The PDK used here is ASAP7 with modified .lib files: the timing, capacitance and power values were changed, while the .lef, .gds and wire RC files are unchanged. All results below are for the modified .lib, and differ from what the original PDK gives.

**src/rtl/mips_cpu.sv**
```systemverilog
// mips_cpu: single-cycle MIPS-32 subset core with an optional CP0-lite block.
// Instruction and data memories sit outside the core and are reached through
// the i_/m_ ports. The w_/m_ trace ports show every retired register or
// memory write.
// Define MIPS_CP0_EN to build the SR/Cause/EPC registers, the external
// interrupt, and mfc0/mtc0/eret. When it is undefined, those three
// instructions are nops and the interrupt input is ignored.
module mips_cpu #(
    parameter logic [31:0] PC_RESET  = 32'h0000_3000,
    parameter logic [31:0] EXC_ENTRY = 32'h0000_4180,
    parameter logic [31:0] DM_TOP    = 32'h0000_2FFF,
    parameter logic [31:0] INT_ADDR  = 32'h0000_7F20
) (
    input  logic        clk,
    input  logic        reset,
    input  logic        interrupt,
    output logic [31:0] macroscopic_pc,
    output logic [31:0] i_inst_addr,
    input  logic [31:0] i_inst_rdata,
    output logic [31:0] m_data_addr,
    input  logic [31:0] m_data_rdata,
    output logic [31:0] m_data_wdata,
    output logic [3:0]  m_data_byteen,
    output logic [31:0] m_int_addr,
    output logic [3:0]  m_int_byteen,
    output logic [31:0] m_inst_addr,
    output logic        w_grf_we,
    output logic [4:0]  w_grf_addr,
    output logic [31:0] w_grf_wdata,
    output logic [31:0] w_inst_addr
);
    localparam logic [5:0] OP_RTYPE = 6'h00, OP_J = 6'h02, OP_JAL = 6'h03;
    localparam logic [5:0] OP_BEQ = 6'h04, OP_BNE = 6'h05, OP_ADDIU = 6'h09;
    localparam logic [5:0] OP_ORI = 6'h0D, OP_LUI = 6'h0F, OP_COP0 = 6'h10;
    localparam logic [5:0] OP_LB = 6'h20, OP_LH = 6'h21, OP_LW = 6'h23;
    localparam logic [5:0] OP_SB = 6'h28, OP_SH = 6'h29, OP_SW = 6'h2B;
    localparam logic [5:0] FN_SLL = 6'h00, FN_JR = 6'h08, FN_ADDU = 6'h21;
    localparam logic [5:0] FN_SUBU = 6'h23, FN_AND = 6'h24, FN_OR = 6'h25;
    localparam logic [5:0] FN_SLT = 6'h2A;

    function automatic logic [31:0] sext16(input logic [15:0] v);
        return {{16{v[15]}}, v};
    endfunction

    function automatic logic [31:0] sext8(input logic [7:0] v);
        return {{24{v[7]}}, v};
    endfunction

    logic [31:0] pc_r;
    logic [31:0] grf_r [0:31];
    logic [5:0]  op_s, funct_s;
    logic [4:0]  rs_s, rt_s, rd_s, shamt_s;
    logic [31:0] rs_val_s, rt_val_s, imm_sext_s, addr_s, pc_plus4_s;
    logic [31:0] seq_pc_s, pc_next_s, load_half_s, load_byte_s;
    logic [31:0] grf_wdata_s, st_wdata_s, cp0_rdata_s, epc_s;
    logic [4:0]  grf_waddr_s;
    logic [3:0]  st_be_s;
    logic        grf_we_s, cp0_en_s, int_take_s, dm_sel_s, int_sel_s;
    logic        is_mfc0_s, is_mtc0_s, is_eret_s;

    assign op_s       = i_inst_rdata[31:26];
    assign rs_s       = i_inst_rdata[25:21];
    assign rt_s       = i_inst_rdata[20:16];
    assign rd_s       = i_inst_rdata[15:11];
    assign shamt_s    = i_inst_rdata[10:6];
    assign funct_s    = i_inst_rdata[5:0];
    assign imm_sext_s = sext16(i_inst_rdata[15:0]);
    assign rs_val_s   = (rs_s == 5'd0) ? 32'd0 : grf_r[rs_s];
    assign rt_val_s   = (rt_s == 5'd0) ? 32'd0 : grf_r[rt_s];
    assign addr_s     = rs_val_s + imm_sext_s;
    assign pc_plus4_s = pc_r + 32'd4;

    assign is_mfc0_s = cp0_en_s & (op_s == OP_COP0) & (rs_s == 5'b00000);
    assign is_mtc0_s = cp0_en_s & (op_s == OP_COP0) & (rs_s == 5'b00100);
    assign is_eret_s = cp0_en_s & (i_inst_rdata == 32'h4200_0018);

`ifdef MIPS_CP0_EN
    logic [31:0] sr_r, epc_r;

    assign cp0_en_s   = 1'b1;
    assign int_take_s = interrupt & sr_r[10] & sr_r[0] & ~sr_r[1];
    assign epc_s      = epc_r;

    // CP0 read port: SR, Cause (live interrupt in IP[10]) and EPC
    always_comb begin
        cp0_rdata_s = 32'd0;
        case (rd_s)
            5'd12:   cp0_rdata_s = sr_r;
            5'd13:   cp0_rdata_s = {21'd0, interrupt, 10'd0};
            5'd14:   cp0_rdata_s = epc_r;
            default: cp0_rdata_s = 32'd0;
        endcase
    end

    // CP0 state: interrupt entry outranks eret and mtc0 of the same cycle
    always_ff @(posedge clk or posedge reset) begin
        if (reset) begin
            sr_r  <= 32'd0;
            epc_r <= 32'd0;
        end else if (int_take_s) begin
            epc_r    <= pc_r;
            sr_r[1]  <= 1'b1;
        end else if (is_eret_s) begin
            sr_r[1]  <= 1'b0;
        end else if (is_mtc0_s && rd_s == 5'd12) begin
            sr_r     <= rt_val_s & 32'h0000_FC03;
        end else if (is_mtc0_s && rd_s == 5'd14) begin
            epc_r    <= rt_val_s;
        end
    end
`else
    assign cp0_en_s    = 1'b0;
    assign int_take_s  = interrupt & 1'b0;
    assign epc_s       = 32'd0;
    assign cp0_rdata_s = 32'd0;
`endif

    // Load extraction: halfword by addr[1], byte by addr[1:0], sign-extended
    always_comb begin
        load_half_s = addr_s[1] ? sext16(m_data_rdata[31:16]) : sext16(m_data_rdata[15:0]);
        load_byte_s = 32'd0;
        case (addr_s[1:0])
            2'd0:    load_byte_s = sext8(m_data_rdata[7:0]);
            2'd1:    load_byte_s = sext8(m_data_rdata[15:8]);
            2'd2:    load_byte_s = sext8(m_data_rdata[23:16]);
            2'd3:    load_byte_s = sext8(m_data_rdata[31:24]);
            default: load_byte_s = 32'd0;
        endcase
    end

    // Main decode: GRF write, store lanes and sequential next PC
    always_comb begin
        seq_pc_s    = pc_plus4_s;
        grf_we_s    = 1'b0;
        grf_waddr_s = rt_s;
        grf_wdata_s = 32'd0;
        st_be_s     = 4'b0000;
        st_wdata_s  = rt_val_s;
        case (op_s)
            OP_RTYPE: begin
                grf_waddr_s = rd_s;
                case (funct_s)
                    FN_ADDU: begin grf_we_s = 1'b1; grf_wdata_s = rs_val_s + rt_val_s; end
                    FN_SUBU: begin grf_we_s = 1'b1; grf_wdata_s = rs_val_s - rt_val_s; end
                    FN_AND:  begin grf_we_s = 1'b1; grf_wdata_s = rs_val_s & rt_val_s; end
                    FN_OR:   begin grf_we_s = 1'b1; grf_wdata_s = rs_val_s | rt_val_s; end
                    FN_SLT:  begin
                        grf_we_s    = 1'b1;
                        grf_wdata_s = {31'd0, $signed(rs_val_s) < $signed(rt_val_s)};
                    end
                    FN_SLL:  begin grf_we_s = 1'b1; grf_wdata_s = rt_val_s << shamt_s; end
                    FN_JR:   seq_pc_s = rs_val_s;
                    default: grf_we_s = 1'b0;
                endcase
            end
            OP_ORI:   begin grf_we_s = 1'b1; grf_wdata_s = rs_val_s | {16'd0, i_inst_rdata[15:0]}; end
            OP_ADDIU: begin grf_we_s = 1'b1; grf_wdata_s = rs_val_s + imm_sext_s; end
            OP_LUI:   begin grf_we_s = 1'b1; grf_wdata_s = {i_inst_rdata[15:0], 16'd0}; end
            OP_LW:    begin grf_we_s = 1'b1; grf_wdata_s = m_data_rdata; end
            OP_LH:    begin grf_we_s = 1'b1; grf_wdata_s = load_half_s; end
            OP_LB:    begin grf_we_s = 1'b1; grf_wdata_s = load_byte_s; end
            OP_SW:    st_be_s = 4'b1111;
            OP_SH:    begin
                st_be_s    = addr_s[1] ? 4'b1100 : 4'b0011;
                st_wdata_s = {2{rt_val_s[15:0]}};
            end
            OP_SB:    begin
                st_be_s    = 4'b0001 << addr_s[1:0];
                st_wdata_s = {4{rt_val_s[7:0]}};
            end
            OP_BEQ:   begin
                if (rs_val_s == rt_val_s) seq_pc_s = pc_plus4_s + {imm_sext_s[29:0], 2'b00};
                else                      seq_pc_s = pc_plus4_s;
            end
            OP_BNE:   begin
                if (rs_val_s != rt_val_s) seq_pc_s = pc_plus4_s + {imm_sext_s[29:0], 2'b00};
                else                      seq_pc_s = pc_plus4_s;
            end
            OP_J:     seq_pc_s = {pc_r[31:28], i_inst_rdata[25:0], 2'b00};
            OP_JAL:   begin
                seq_pc_s    = {pc_r[31:28], i_inst_rdata[25:0], 2'b00};
                grf_we_s    = 1'b1;
                grf_waddr_s = 5'd31;
                grf_wdata_s = pc_plus4_s;
            end
            OP_COP0:  begin
                if (is_mfc0_s) begin
                    grf_we_s    = 1'b1;
                    grf_wdata_s = cp0_rdata_s;
                end else if (is_eret_s) begin
                    seq_pc_s = epc_s;
                end else begin
                    seq_pc_s = pc_plus4_s;
                end
            end
            default:  grf_we_s = 1'b0;
        endcase
    end

    assign pc_next_s = int_take_s ? EXC_ENTRY : seq_pc_s;
    assign dm_sel_s  = (addr_s <= DM_TOP);
    assign int_sel_s = (addr_s[31:2] == INT_ADDR[31:2]);

    assign macroscopic_pc = pc_r;
    assign i_inst_addr    = pc_r;
    assign m_data_addr    = addr_s;
    assign m_int_addr     = addr_s;
    assign m_data_wdata   = st_wdata_s;
    assign m_data_byteen  = (reset | int_take_s | ~dm_sel_s) ? 4'b0000 : st_be_s;
    assign m_int_byteen   = (reset | int_take_s | ~int_sel_s) ? 4'b0000 : st_be_s;
    assign m_inst_addr    = pc_r;
    assign w_grf_we       = grf_we_s & ~int_take_s & ~reset;
    assign w_grf_addr     = grf_waddr_s;
    assign w_grf_wdata    = grf_wdata_s;
    assign w_inst_addr    = pc_r;

    // Program counter
    always_ff @(posedge clk or posedge reset) begin
        if (reset) pc_r <= PC_RESET;
        else       pc_r <= pc_next_s;
    end

    // Register file; $0 is never written so it always reads back zero
    always_ff @(posedge clk or posedge reset) begin
        if (reset) begin
            for (int i = 0; i < 32; i++) grf_r[i] <= 32'd0;
        end else if (w_grf_we && grf_waddr_s != 5'd0) begin
            grf_r[grf_waddr_s] <= grf_wdata_s;
        end
    end
endmodule

```
**config.mk**
```make
export PLATFORM = asap7
export DESIGN_NAME = mips_cpu
export DESIGN_NICKNAME = d
export VERILOG_FILES = /design/src/rtl/mips_cpu.sv
export SDC_FILE = /design/constraint.sdc
export NUM_CORES = 2
export LEC_CHECK = 0
export BUFFER_PORTS_ARGS = -buffer_cell BUFx2_ASAP7_75t_R
export CAP_MARGIN = 25
export CORE_ASPECT_RATIO = 0.7
export CORE_UTILIZATION = 45
export CORNER = TC
export DETAILED_ROUTE_END_ITERATION = 16
export PLACE_DENSITY = 0.63
export SLEW_MARGIN = 10
export SYNTH_ARGS = -nofsm -noshare
export SYNTH_HDL_FRONTEND = slang
export SYNTH_SLANG_ARGS = --single-unit
export TC_NLDM_LIB_FILES = /design/modified/asap7sc7p5t_AO_RVT_TT_nldm_211120.lib /design/modified/asap7sc7p5t_INVBUF_RVT_TT_nldm_220122.lib /design/modified/asap7sc7p5t_OA_RVT_TT_nldm_211120.lib /design/modified/asap7sc7p5t_SIMPLE_RVT_TT_nldm_211120.lib /design/modified/asap7sc7p5t_SEQ_RVT_TT_nldm_220123.lib
```
**constraint.sdc**
```tcl
# times in ps, capacitances in fF
create_clock -name clk -period 13890 [get_ports clk]
set_clock_uncertainty 5 [all_clocks]
set_input_delay 1389 -clock clk [delete_from_list [all_inputs] [get_ports clk]]
set_output_delay 1389 -clock clk [all_outputs]
set_load 5 [all_outputs]
```
**asap7_excerpts/config.mk**
```make
# From asap7/config.mk (excerpt)
# The design's config.mk overrides what is set with ?=.
export DONT_USE_CELLS          = *x1p*_ASAP7* *xp*_ASAP7*
export DONT_USE_CELLS          += SDF* ICG*
export MIN_ROUTING_LAYER       ?= M2
export MIN_CLK_ROUTING_LAYER   ?= M4
export MAX_ROUTING_LAYER       ?= M7
```
**asap7_excerpts/tech.lef**
```lef
# From asap7/lef/asap7_tech_1x_201209.lef (excerpt)
LAYER M2
  TYPE ROUTING ;
  DIRECTION HORIZONTAL ;
  WIDTH 0.018 ;
  PITCH 0.045 0.036 ;
END M2
LAYER M3
  TYPE ROUTING ;
  DIRECTION VERTICAL ;
  PITCH 0.036 ;
  WIDTH 0.018 ;
END M3
LAYER M4
  TYPE ROUTING ;
  DIRECTION HORIZONTAL ;
  PITCH 0.048 ;
  WIDTH 0.024 ;
END M4
LAYER M5
  TYPE ROUTING ;
  DIRECTION VERTICAL ;
  PITCH 0.048 ;
  WIDTH 0.024 ;
END M5
LAYER M6
  TYPE ROUTING ;
  DIRECTION HORIZONTAL ;
  PITCH 0.064 ;
  WIDTH 0.032 ;
END M6
LAYER M7
  TYPE ROUTING ;
  DIRECTION VERTICAL ;
  PITCH 0.064 ;
  WIDTH 0.032 ;
  TYPE ROUTING ;
  DIRECTION VERTICAL ;
END M7
# From asap7/lef/asap7sc7p5t_28_R_1x_220121a.lef (excerpt)
SITE asap7sc7p5t
  CLASS CORE ;
  SIZE 0.054 BY 0.270 ;
END asap7sc7p5t
```
**asap7_excerpts/setRC.tcl**
```tcl
# From asap7/setRC.tcl (excerpt)
# kohm/um and fF/um, for estimates until the routed wires are extracted.
set_layer_rc -layer M2 -resistance 4.62311E-02 -capacitance 1.84542E-01
set_layer_rc -layer M3 -resistance 3.63251E-02 -capacitance 1.53955E-01
set_layer_rc -layer M4 -resistance 2.03083E-02 -capacitance 1.89434E-01
set_layer_rc -layer M5 -resistance 1.93005E-02 -capacitance 1.71593E-01
set_layer_rc -layer M6 -resistance 1.18619E-02 -capacitance 1.76146E-01
set_layer_rc -layer M7 -resistance 1.25311E-02 -capacitance 1.47030E-01
set_wire_rc -signal -resistance 3.23151E-02 -capacitance 1.73323E-01
set_wire_rc -clock -resistance 5.13971E-02 -capacitance 1.44549E-01
```
**asap7_excerpts/modified/cells.lib**
```liberty
/* modified .lib: these are not the original PDK's values */
/* Excerpt of the modified library that the flow read. Cells: for some kinds of gate, the type with
   the most total area after synthesis. Some cells of the worst setup path after layout are
   included. Some of that path's arcs have their delay table, with only the index points near the
   path's slews and loads. Of an arc's conditions, only those that set its delay on the path are
   kept. Further tables are examples, with their first few index points only. Units and nominal
   conditions, the same in each file, are given once. Other cells, attributes and tables are
   omitted. */
/* /design/modified/asap7sc7p5t_AO_RVT_TT_nldm_211120.lib (modified) */
library (asap7sc7p5t_AO_RVT_TT_nldm_211120) {
  delay_model : table_lookup;
  capacitive_load_unit (1,ff);
  leakage_power_unit : "1pW";
  time_unit : "1ps";
  voltage_unit : "1V";
  nom_voltage : 0.7;
  lu_table_template (delay_template_7x7_x1) {
    variable_1 : input_net_transition;
    variable_2 : total_output_net_capacitance;
  }
  cell (AO21x1_ASAP7_75t_R) {
    area : 0.08748;
    leakage_power () {
      value : 80.0798;
    }
    pin (Y) {
      direction : output;
      function : "(A1 * A2) + (B)";
    }
    pin (A1) {
      direction : input;
      capacitance : 0.67279;
    }
    pin (A2) {
      direction : input;
      capacitance : 0.689724;
    }
    pin (B) {
      direction : input;
      capacitance : 0.690592;
    }
  }
  cell (AOI211x1_ASAP7_75t_R) {
    area : 0.17496;
    pin (Y) {
      direction : output;
      function : "(!A1 * !B * !C) + (!A2 * !B * !C)";
      timing () {
        related_pin : "A2";
        timing_sense : negative_unate;
        timing_type : combinational;
        cell_fall (delay_template_7x7_x1) {
          index_1 ("20, 40");
          index_2 ("1.44, 2.88");
          values ( \
            "31.5672, 42.7898", \
            "40.359, 51.6073" \
          );
        }
      }
    }
    pin (A1) {
      direction : input;
      capacitance : 0.993836;
    }
    pin (A2) {
      direction : input;
      capacitance : 1.09512;
    }
    pin (B) {
      direction : input;
      capacitance : 1.06561;
    }
    pin (C) {
      direction : input;
      capacitance : 1.16667;
    }
  }
}
/* /design/modified/asap7sc7p5t_INVBUF_RVT_TT_nldm_220122.lib (modified) */
library (asap7sc7p5t_INVBUF_RVT_TT_nldm_211120) {
  lu_table_template (delay_template_7x7_x1) {
    variable_1 : input_net_transition;
    variable_2 : total_output_net_capacitance;
  }
  cell (BUFx2_ASAP7_75t_R) {
    area : 0.0729;
    leakage_power () {
      value : 124.148;
    }
    pin (Y) {
      direction : output;
      function : "A";
      timing () {
        related_pin : "A";
        timing_sense : positive_unate;
        timing_type : combinational;
        cell_fall (delay_template_7x7_x1) {
          index_1 ("5, 10, 20");
          index_2 ("1.44, 2.88, 5.76");
          values ( \
            "15.8833, 18.5052, 23.0312", \
            "17.3327, 19.9732, 24.4998", \
            "20.4975, 23.0644, 27.5333" \
          );
        }
      }
    }
    pin (A) {
      direction : input;
      capacitance : 0.470166;
    }
  }
  cell (INVx1_ASAP7_75t_R) {
    area : 0.04374;
    leakage_power () {
      value : 34.2764;
    }
    pin (Y) {
      direction : output;
      function : "!A";
      timing () {
        related_pin : "A";
        timing_sense : negative_unate;
        timing_type : combinational;
        cell_rise (delay_template_7x7_x1) {
          index_1 ("40, 80, 160");
          index_2 ("2.88, 5.76, 11.52");
          values ( \
            "43.766, 61.9409, 96.8952", \
            "60.0481, 84.1954, 120.827", \
            "82.2446, 115.895, 164.455" \
          );
        }
      }
    }
    pin (A) {
      direction : input;
      capacitance : 0.551736;
    }
  }
}
/* /design/modified/asap7sc7p5t_OA_RVT_TT_nldm_211120.lib (modified) */
library (asap7sc7p5t_OA_RVT_TT_nldm_211120) {
  lu_table_template (delay_template_7x7_x1) {
    variable_1 : input_net_transition;
    variable_2 : total_output_net_capacitance;
  }
  power_lut_template (power_template_7x7_x1) {
    variable_1 : input_transition_time;
    variable_2 : total_output_net_capacitance;
  }
  cell (OA211x2_ASAP7_75t_R) {
    area : 0.11664;
    pin (Y) {
      direction : output;
      function : "(A1 * B * C) + (A2 * B * C)";
      timing () {
        related_pin : "B";
        timing_sense : positive_unate;
        timing_type : combinational;
        when : "(A1 * !A2 * C)";
        cell_fall (delay_template_7x7_x1) {
          index_1 ("10, 20");
          index_2 ("5.76, 11.52");
          values ( \
            "45.203, 55.7289", \
            "48.4546, 58.9782" \
          );
        }
      }
    }
    pin (A1) {
      direction : input;
      capacitance : 0.453926;
    }
    pin (A2) {
      direction : input;
      capacitance : 0.480724;
    }
    pin (B) {
      direction : input;
      capacitance : 0.366245;
    }
    pin (C) {
      direction : input;
      capacitance : 0.376142;
    }
  }
  cell (OA21x2_ASAP7_75t_R) {
    area : 0.10206;
    leakage_power () {
      value : 99.5803;
    }
    pin (Y) {
      direction : output;
      function : "(A1 * B) + (A2 * B)";
      internal_power () {
        related_pin : "B";
        when : "(!A1 * A2)";
        rise_power (power_template_7x7_x1) {
          index_1 ("5, 10, 20");
          index_2 ("1.44, 2.88, 5.76");
          values ( \
            "0.295207, 0.309473, 0.323947", \
            "0.288914, 0.302749, 0.317593", \
            "0.281801, 0.288207, 0.304328" \
          );
        }
      }
    }
    pin (A1) {
      direction : input;
      capacitance : 0.515856;
    }
    pin (A2) {
      direction : input;
      capacitance : 0.543949;
    }
    pin (B) {
      direction : input;
      capacitance : 0.532568;
    }
  }
}
/* /design/modified/asap7sc7p5t_SIMPLE_RVT_TT_nldm_211120.lib (modified) */
library (asap7sc7p5t_SIMPLE_RVT_TT_nldm_211120) {
  lu_table_template (delay_template_7x7_x1) {
    variable_1 : input_net_transition;
    variable_2 : total_output_net_capacitance;
  }
  power_lut_template (power_template_7x7_x1) {
    variable_1 : input_transition_time;
    variable_2 : total_output_net_capacitance;
  }
  cell (AND2x2_ASAP7_75t_R) {
    area : 0.08748;
    leakage_power () {
      value : 106.348;
    }
    pin (Y) {
      direction : output;
      function : "(A * B)";
      timing () {
        related_pin : "A";
        timing_sense : positive_unate;
        timing_type : combinational;
        cell_rise (delay_template_7x7_x1) {
          index_1 ("160, 320");
          index_2 ("23.04, 46.08, 92.16");
          values ( \
            "76.8421, 118.084, 200.192", \
            "85.5148, 126.688, 208.871" \
          );
        }
      }
    }
    pin (A) {
      direction : input;
      capacitance : 0.488159;
    }
    pin (B) {
      direction : input;
      capacitance : 0.531585;
    }
  }
  cell (FAx1_ASAP7_75t_R) {
    area : 0.20412;
    pin (CON) {
      direction : output;
      function : "(!A * !B) + (!A * !CI) + (!B * !CI)";
      timing () {
        related_pin : "B";
        timing_sense : negative_unate;
        timing_type : combinational;
        when : "(A * !CI)";
        cell_fall (delay_template_7x7_x1) {
          index_1 ("80, 160, 320");
          index_2 ("1.44, 2.88, 5.76, 11.52");
          values ( \
            "49.962, 63.5921, 86.009, 126.476", \
            "65.2076, 83.6043, 112.843, 159.045", \
            "84.6957, 108.771, 148.922, 211.34" \
          );
        }
      }
    }
    pin (SN) {
      direction : output;
      function : "(A * B * !CI) + (A * !B * CI) + (!A * B * CI) + (!A * !B * !CI)";
    }
    pin (A) {
      direction : input;
      capacitance : 2.2837;
    }
    pin (B) {
      direction : input;
      capacitance : 2.49589;
    }
    pin (CI) {
      direction : input;
      capacitance : 1.86807;
    }
  }
  cell (MAJx2_ASAP7_75t_R) {
    area : 0.13122;
    leakage_power () {
      value : 220.238;
    }
    pin (Y) {
      direction : output;
      function : "(A * B) + (A * C) + (B * C)";
    }
    pin (A) {
      direction : input;
      capacitance : 0.747022;
    }
    pin (B) {
      direction : input;
      capacitance : 1.40964;
    }
    pin (C) {
      direction : input;
      capacitance : 1.19876;
    }
  }
  cell (NAND2x1_ASAP7_75t_R) {
    area : 0.08748;
    leakage_power () {
      value : 94.8849;
    }
    pin (Y) {
      direction : output;
      function : "(!A) + (!B)";
      timing () {
        related_pin : "A";
        timing_sense : negative_unate;
        timing_type : combinational;
        cell_rise (delay_template_7x7_x1) {
          index_1 ("5, 10");
          index_2 ("0.72, 1.44, 2.88");
          values ( \
            "9.33939, 12.0072, 17.2105", \
            "10.8833, 13.6386, 18.8246" \
          );
        }
      }
      internal_power () {
        related_pin : "B";
        rise_power (power_template_7x7_x1) {
          index_1 ("5, 10, 20");
          index_2 ("0.72, 1.44, 2.88");
          values ( \
            "0.217162, 0.225801, 0.232798", \
            "0.208619, 0.215387, 0.223216", \
            "0.200168, 0.205317, 0.213118" \
          );
        }
      }
    }
    pin (A) {
      direction : input;
      capacitance : 1.0793;
    }
    pin (B) {
      direction : input;
      capacitance : 1.07946;
    }
  }
  cell (NOR2x1_ASAP7_75t_R) {
    area : 0.08748;
    leakage_power () {
      value : 85.3453;
    }
    pin (Y) {
      direction : output;
      function : "(!A * !B)";
      timing () {
        related_pin : "A";
        timing_sense : negative_unate;
        timing_type : combinational;
        cell_rise (delay_template_7x7_x1) {
          index_1 ("5, 10, 20");
          index_2 ("0.72, 1.44, 2.88");
          values ( \
            "12.6298, 16.4477, 23.9691", \
            "14.6759, 18.524, 26.0845", \
            "17.9245, 22.2065, 29.8076" \
          );
        }
      }
    }
    pin (A) {
      direction : input;
      capacitance : 0.911238;
    }
    pin (B) {
      direction : input;
      capacitance : 0.925634;
    }
  }
  cell (OR2x2_ASAP7_75t_R) {
    area : 0.08748;
    pin (Y) {
      direction : output;
      function : "(A) + (B)";
      timing () {
        related_pin : "B";
        timing_sense : positive_unate;
        timing_type : combinational;
        cell_fall (delay_template_7x7_x1) {
          index_1 ("10, 20");
          index_2 ("1.44, 2.88");
          values ( \
            "38.3169, 43.7608", \
            "43.4415, 48.8863" \
          );
        }
      }
    }
    pin (A) {
      direction : input;
      capacitance : 0.623262;
    }
    pin (B) {
      direction : input;
      capacitance : 0.64054;
    }
  }
  cell (OR3x1_ASAP7_75t_R) {
    area : 0.08748;
    leakage_power () {
      value : 117.556;
    }
    pin (Y) {
      direction : output;
      function : "(A) + (B) + (C)";
    }
    pin (A) {
      direction : input;
      capacitance : 0.727556;
    }
    pin (B) {
      direction : input;
      capacitance : 0.680266;
    }
    pin (C) {
      direction : input;
      capacitance : 0.680618;
    }
  }
  cell (TIEHIx1_ASAP7_75t_R) {
    area : 0.04374;
    leakage_power () {
      value : 0.499795;
    }
    pin (H) {
      direction : output;
      function : "1";
    }
  }
  cell (XNOR2x2_ASAP7_75t_R) {
    area : 0.16038;
    leakage_power () {
      value : 130.095;
    }
    pin (Y) {
      direction : output;
      function : "(A * B) + (!A * !B)";
      timing () {
        related_pin : "A";
        timing_sense : positive_unate;
        timing_type : combinational;
        when : "B";
        cell_rise (delay_template_7x7_x1) {
          index_1 ("5, 10, 20");
          index_2 ("1.44, 2.88");
          values ( \
            "29.9411, 34.9941", \
            "31.5197, 36.5721", \
            "34.5936, 39.6292" \
          );
        }
      }
    }
    pin (A) {
      direction : input;
      capacitance : 1.17691;
    }
    pin (B) {
      direction : input;
      capacitance : 1.13782;
    }
  }
}
/* /design/modified/asap7sc7p5t_SEQ_RVT_TT_nldm_220123.lib (modified) */
library (asap7sc7p5t_SEQ_RVT_TT_nldm_220123) {
  lu_table_template (delay_template_7x7) {
    variable_1 : input_net_transition;
    variable_2 : total_output_net_capacitance;
  }
  power_lut_template (passive_power_template_7x1) {
    variable_1 : input_transition_time;
  }
  cell (DFFASRHQNx1_ASAP7_75t_R) {
    area : 0.37908;
    leakage_power () {
      value : 253.928;
    }
    pin (QN) {
      direction : output;
      function : "IQN";
      timing () {
        related_pin : "CLK";
        timing_sense : non_unate;
        timing_type : rising_edge;
        cell_rise (delay_template_7x7) {
          index_1 ("5, 10, 20");
          index_2 ("0.72, 1.44");
          values ( \
            "69.749, 76.8027", \
            "72.0946, 79.146", \
            "76.6579, 83.7329" \
          );
        }
      }
    }
    pin (CLK) {
      direction : input;
      capacitance : 0.569366;
      internal_power () {
        when : "(!D * !RESETN * !SETN * !QN)";
        rise_power (passive_power_template_7x1) {
          index_1 ("5, 10");
          values ( \
            "0.304396, 0.301083" \
          );
        }
      }
    }
    pin (D) {
      direction : input;
      capacitance : 0.690865;
    }
    pin (RESETN) {
      direction : input;
      capacitance : 0.909942;
    }
    pin (SETN) {
      direction : input;
      capacitance : 1.32772;
    }
    ff (IQN,IQNN) {
      clear : "!SETN";
      clocked_on : "CLK";
      next_state : "!D";
      preset : "!RESETN";
    }
  }
}
```
Results with the modified .lib:
Use of the excerpt's cells after synthesis

Instances and area:

| cell             | number | area (um^2) |
|---|---|---|
| DFFASRHQNx1      | 1,024  | 388.178 |
| NAND2x1          | 1,460  | 127.721 |
| OA21x2           | 1,019  | 103.999 |
| OA211x2          | 784    | 91.446 |
| BUFx2            | 1,110  | 80.919 |
| AO21x1           | 870    | 76.108 |
| AND2x2           | 450    | 39.366 |
| INVx1            | 729    | 31.886 |
| XNOR2x2          | 194    | 31.114 |
| AOI211x1         | 168    | 29.393 |
| OR3x1            | 293    | 25.632 |
| NOR2x1           | 179    | 15.659 |
| MAJx2            | 69     | 9.054 |
| OR2x2            | 98     | 8.573 |
| FAx1             | 4      | 0.816 |
| TIEHIx1          | 1      | 0.044 |
| other types (35) | 1,492  | 197.705 |
| total            | 9,944  | 1,257.612 |

Worst setup path after layout, arc by arc

With extracted wires. A load is pins plus wire; the timer also models wire resistance, so a delay can differ from the table's value at that load.

Path kind: input to output
Input arrival: 1,389.0 ps

Arc by arc:

| cell     | arc       | edge in and out | wire delay to the input (ps) | input slew (ps) | fanout | load capacitance (fF) | arc delay (ps) |
|---|---|---|---|---|---|---|---|
| BUFx2    | A to Y    | fall to fall    | 0.0                          | 0.1             | 1      | 0.63                  | 13.0 |
| BUFx3    | A to Y    | fall to fall    | 0.1                          | 5.9             | 28     | 48.21                 | 32.9 |
| INVx2    | A to Y    | fall to rise    | 32.5                         | 146.2           | 13     | 19.25                 | 138.2 |
| AND2x2   | A to Y    | rise to rise    | 2.1                          | 188.9           | 15     | 24.47                 | 74.3 |
| AO221x1  | C to Y    | rise to rise    | 12.5                         | 116.9           | 1      | 1.80                  | 61.1 |
| AOI211x1 | A2 to Y   | rise to fall    | 0.4                          | 30.4            | 1      | 1.55                  | 36.9 |
| BUFx3    | A to Y    | fall to fall    | 0.3                          | 44.2            | 10     | 21.27                 | 32.4 |
| INVx1    | A to Y    | fall to rise    | 28.7                         | 99.2            | 5      | 10.34                 | 122.3 |
| FAx1     | B to CON  | rise to fall    | 0.7                          | 173.2           | 4      | 4.47                  | 102.1 |
| FAx1     | CON to SN | fall to rise    | 0.0                          | 124.1           | 1      | 0.71                  | 41.4 |
| BUFx3    | A to Y    | rise to rise    | 0.1                          | 61.8            | 17     | 14.88                 | 38.6 |
| INVx1    | A to Y    | rise to fall    | 4.0                          | 47.4            | 11     | 10.08                 | 78.9 |
| AO21x1   | A1 to Y   | fall to fall    | 0.7                          | 121.4           | 1      | 1.06                  | 59.1 |
| OR2x2    | B to Y    | fall to fall    | 0.1                          | 19.5            | 1      | 0.49                  | 39.6 |
| OA211x2  | B to Y    | fall to fall    | 0.0                          | 19.9            | 9      | 10.19                 | 55.8 |
| AO21x1   | B to Y    | fall to fall    | 0.7                          | 45.5            | 17     | 17.82                 | 110.9 |
| OR3x1    | A to Y    | fall to fall    | 10.0                         | 181.7           | 2      | 1.65                  | 99.1 |
| AO21x1   | B to Y    | fall to fall    | 0.3                          | 34.9            | 1      | 1.92                  | 43.4 |
| AO211x2  | C to Y    | fall to fall    | 0.4                          | 27.1            | 1      | 0.58                  | 35.4 |
| BUFx3    | A to Y    | fall to fall    | 0.0                          | 12.0            | 32     | 31.54                 | 26.1 |
| AND2x2   | A to Y    | fall to fall    | 40.7                         | 140.2           | 1      | 1.04                  | 46.3 |
| BUFx2    | A to Y    | fall to fall    | 0.2                          | 11.9            | 1      | 5.14                  | 23.8 |

Arrival: 2,835.4 ps
Required time: 12,496.0 ps
Slack: 9,660.6 ps

Results with the modified .lib:
==> impl_metrics.ini <==
[outcome]
status = complete, but fails checks
violations = max-slew violations

[power]
pwr-share-seq_pct = 24.6
power_density_nw_per_um2 = 296
netSwitchingFraction_pct = 31.5
p_leak_nw = 824
p_switching_uw = 123
vdd_drop_max_v = 0.000177
clkPwrFrac_pct = 35.9
p_int_uw = 268
total_power_uw = 392
combPwrFrac_pct = 39.5

[critical_path]
cpLargestDelayFamily = buffers and inverters
rr_startpoint = grf_r[161]
r2r_setup_slack_ps = 12528
critPathSlowestCell = FAx1
cp.arrival_ps = 2835
max_stage_delay_ps = 144
worstPathMaxFanout = 32
r2r_end = grf_r[638]
cp.required_ps = 12496
cp_common_cell = BUFx3
start_kind = primary input
end_kind = output pin
path_buf_inv = 9
worst_r2r_path_depth = 20
path_cells = BUFx2, BUFx3, INVx2, AND2x2, AO221x1, AOI211x1, BUFx3, INVx1, FAx1, BUFx3, INVx1, AO21x1, OR2x2, OA211x2, AO21x1, OR3x1, AO21x1, AO211x2, BUFx3, AND2x2, BUFx2
path_class = in2out

[detailed_routing]
drt_iter0_markers = 3609
first_pass_iters = 7
drtAntennaViolNets = 0
viasPerCell = 10.2
m4_length_mm = 11.5
routed_wl_mm = 49.5
routed-wl-m3_mm = 20.9
drcViolationCount = 0
num_vias = 112000
routedWlPerCell_um = 4.48
wl_m2_mm = 15.2

[worst_hold_path]
hold_start = grf_r[554]
whs_path_depth = 2
hp-class = reg2reg
min_to = grf_r[554]

[clock_tree]
cts.path.max_buffers = 3
clk_pin_slew_ps = 14
tritoncts = built
cts_resized = 0
clockRootBuffer = BUFx16f
cts_setup_buffers = 0
numCtsBuffers = 69
clock_latency_ps = 94
cts_hold_buf = 0
clock-sinks = 1024
ctsHtreeMaxLevel = 3

[yosys]
synth_cell_types = 51
synthArstFlopShare_pct = 100
syn-instance-count = 9944
yosysSeqAreaShare_pct = 30.9
ys.flop_type = DFFASRHQNx1
syn_area_um2 = 1260
synth.area.top_cells = DFFASRHQNx1, NAND2x1, OA21x2, OA211x2, BUFx2
yosys.area.top_type_share_pct = 30.9
synth-warning-count = 1
yosysTopAreaCell = DFFASRHQNx1
synth-seq-cells = 1024
synth.avg_cell_area_um2 = 0.126

[floorplan]
core-area_um2 = 2780
fp.dieW_um = 65.2
rows = 163
start_util_pct = 45.3
die-area_um2 = 3010
pin_count = 337
die_y_um = 46.2

[global_routing]
grt_max_degree = 111
grt.overflow.total = 0
grt_pass1_vias = 90200
grt_pass1_wl_mm = 66.1
grt_usage_pct = 18.6

[placed_design]
io_buffers = 335
dp_hpwl_mm = 32.8
gp_congestion = 0.704

[finish]
final_core_util_pct = 47.7
final_common_cell = NAND2x1
final_nets = 10600
diodes = 0
mostFrequentLayoutCells = NAND2x1, DFFASRHQNx1, TIEHIx1
area_growth_syn_to_layout_pct = 5.40
multi_input_area_um2 = 754
fillers = 14100
drive_gt1_share_pct = 34.6
regArea_um2 = 388

[timing]
max_freq_mhz = 236
setup_viol = 0
hold_viol = 0
slew_viol_final = 38
maxSlewHeadroom_pct = -14.7
period_minus_slack_ps = 4229
rsz0062_at_grt = false
min_period_over_period_pct = 30.4
tightest_slew_ps = 367
tns_ps = 0

[run]
drv_cap = 0
[area by class of cell]
type / instances / share of cell area [%]
repair buffers: 593 / 3.87
inverters: 733 / 2.46
well taps: 491 / 1.08
flip-flops and latches: 1024 / 29.3
tie cells: 1024 / 3.38
clock buffers: 102 / 2.72
clock inverters: 24 / 0.305
multi-input cells: 7055 / 56.9
[kinds of logic after synthesis]
logic type | share of synthesized area [%]
buf+inv | 9.16
fa+ha+maj | 0.785
compound gates | 34.4
xor+xnor | 2.81
simple gates | 22.0
other cells | 0.00348
flops | 30.9
[per-stage QoR]
stage | cells | setup slack [ps] | hold slack (ps) | cell area (um^2)
6_report | 11000 | 9661 | 82.8 | 1330
5_1_grt | 11000 | 9685 | 84.5 | 1330
4_1_cts | 11000 | 9752 | 82.6 | 1320
3_5_place_dp | 10900 | 9756 | 82.7 | 1280
3_3_place_gp | 10900 | 9755 | 82.6 | 1280
2_1_floorplan | 11000 | 4487 | 80.9 | 1300
[worst max-delay path by stage]
stage / depth (start not counted) / start / endpoint / slack (ps)
finish: 21 / i_inst_rdata[25] / w_grf_wdata[28] / 9661
global route: 21 / i_inst_rdata[25] / w_grf_wdata[16] / 9685
CTS: 21 / i_inst_rdata[25] / w_grf_wdata[16] / 9752
detailed placement: 21 / i_inst_rdata[25] / w_grf_wdata[16] / 9756
global placement: 21 / i_inst_rdata[25] / w_grf_wdata[16] / 9755
floorplan: 1 / reset / i_inst_addr[12] / 4487
[flip-flops by register name, indices dropped and copies added (netlist names)]
signal,flops
grf_r,992
i_inst_addr,32
[power groups by stage]
stage	combinational [mW]	clock [mW]	sequential, mW
finish	0.155	0.141	0.0966
global route	0.157	0.143	0.0970
CTS	0.151	0.140	0.0966
detailed placement	0.151	0	0.0982
global placement	0.150	0	0.0981
floorplan	0.133	0	0.105
[routing by layer]
metal / up-vias / track usage (%) / part of all wire (%)
M7: - / 0.00182 / 0.012
M6: 4 / 0.540 / 0.48
M5: 134 / 3.90 / 3.5
M4: 1457 / 13.5 / 23
M3: 13400 / 32.7 / 42
M2: 62400 / 42.2 / 31
M1: 35100 / - / -
[synthesized netlist by cell type (13+ instances only)]
cell type    count
NAND3x1         49
BUFx2         1110
OR2x2           98
DFFASRHQNx1   1024
AND3x1         179
AO211x2         13
OAI21x1        200
AO31x2          21
AND4x1          61
AO21x1         870
AO221x1        144
OR4x1          101
OA33x2          15
OA221x2         20
AOI21x1        110
AOI211x1       168
AO222x2         64
OA21x2        1019
AOI22x1         16
AND2x2         450
AO32x1          48
OA22x2          69
NOR3x1          41
INVx1          729
AOI221x1        39
OA31x2          41
OR3x1          293
AND5x1          59
OR5x1           50
XNOR2x2        194
OA211x2        784
NOR2x1         179
AO33x2          16
NAND2x1       1460
AO22x1          55
OAI22x1         14
XOR2x2          23
MAJx2           69
[tightest hold or removal path, stage by stage (launching register included)]
cell and delay [ps]:
DFFASRHQNx1 75, AND2x2 21, AOI21x1 10
Power figures use the tool's default switching activity.
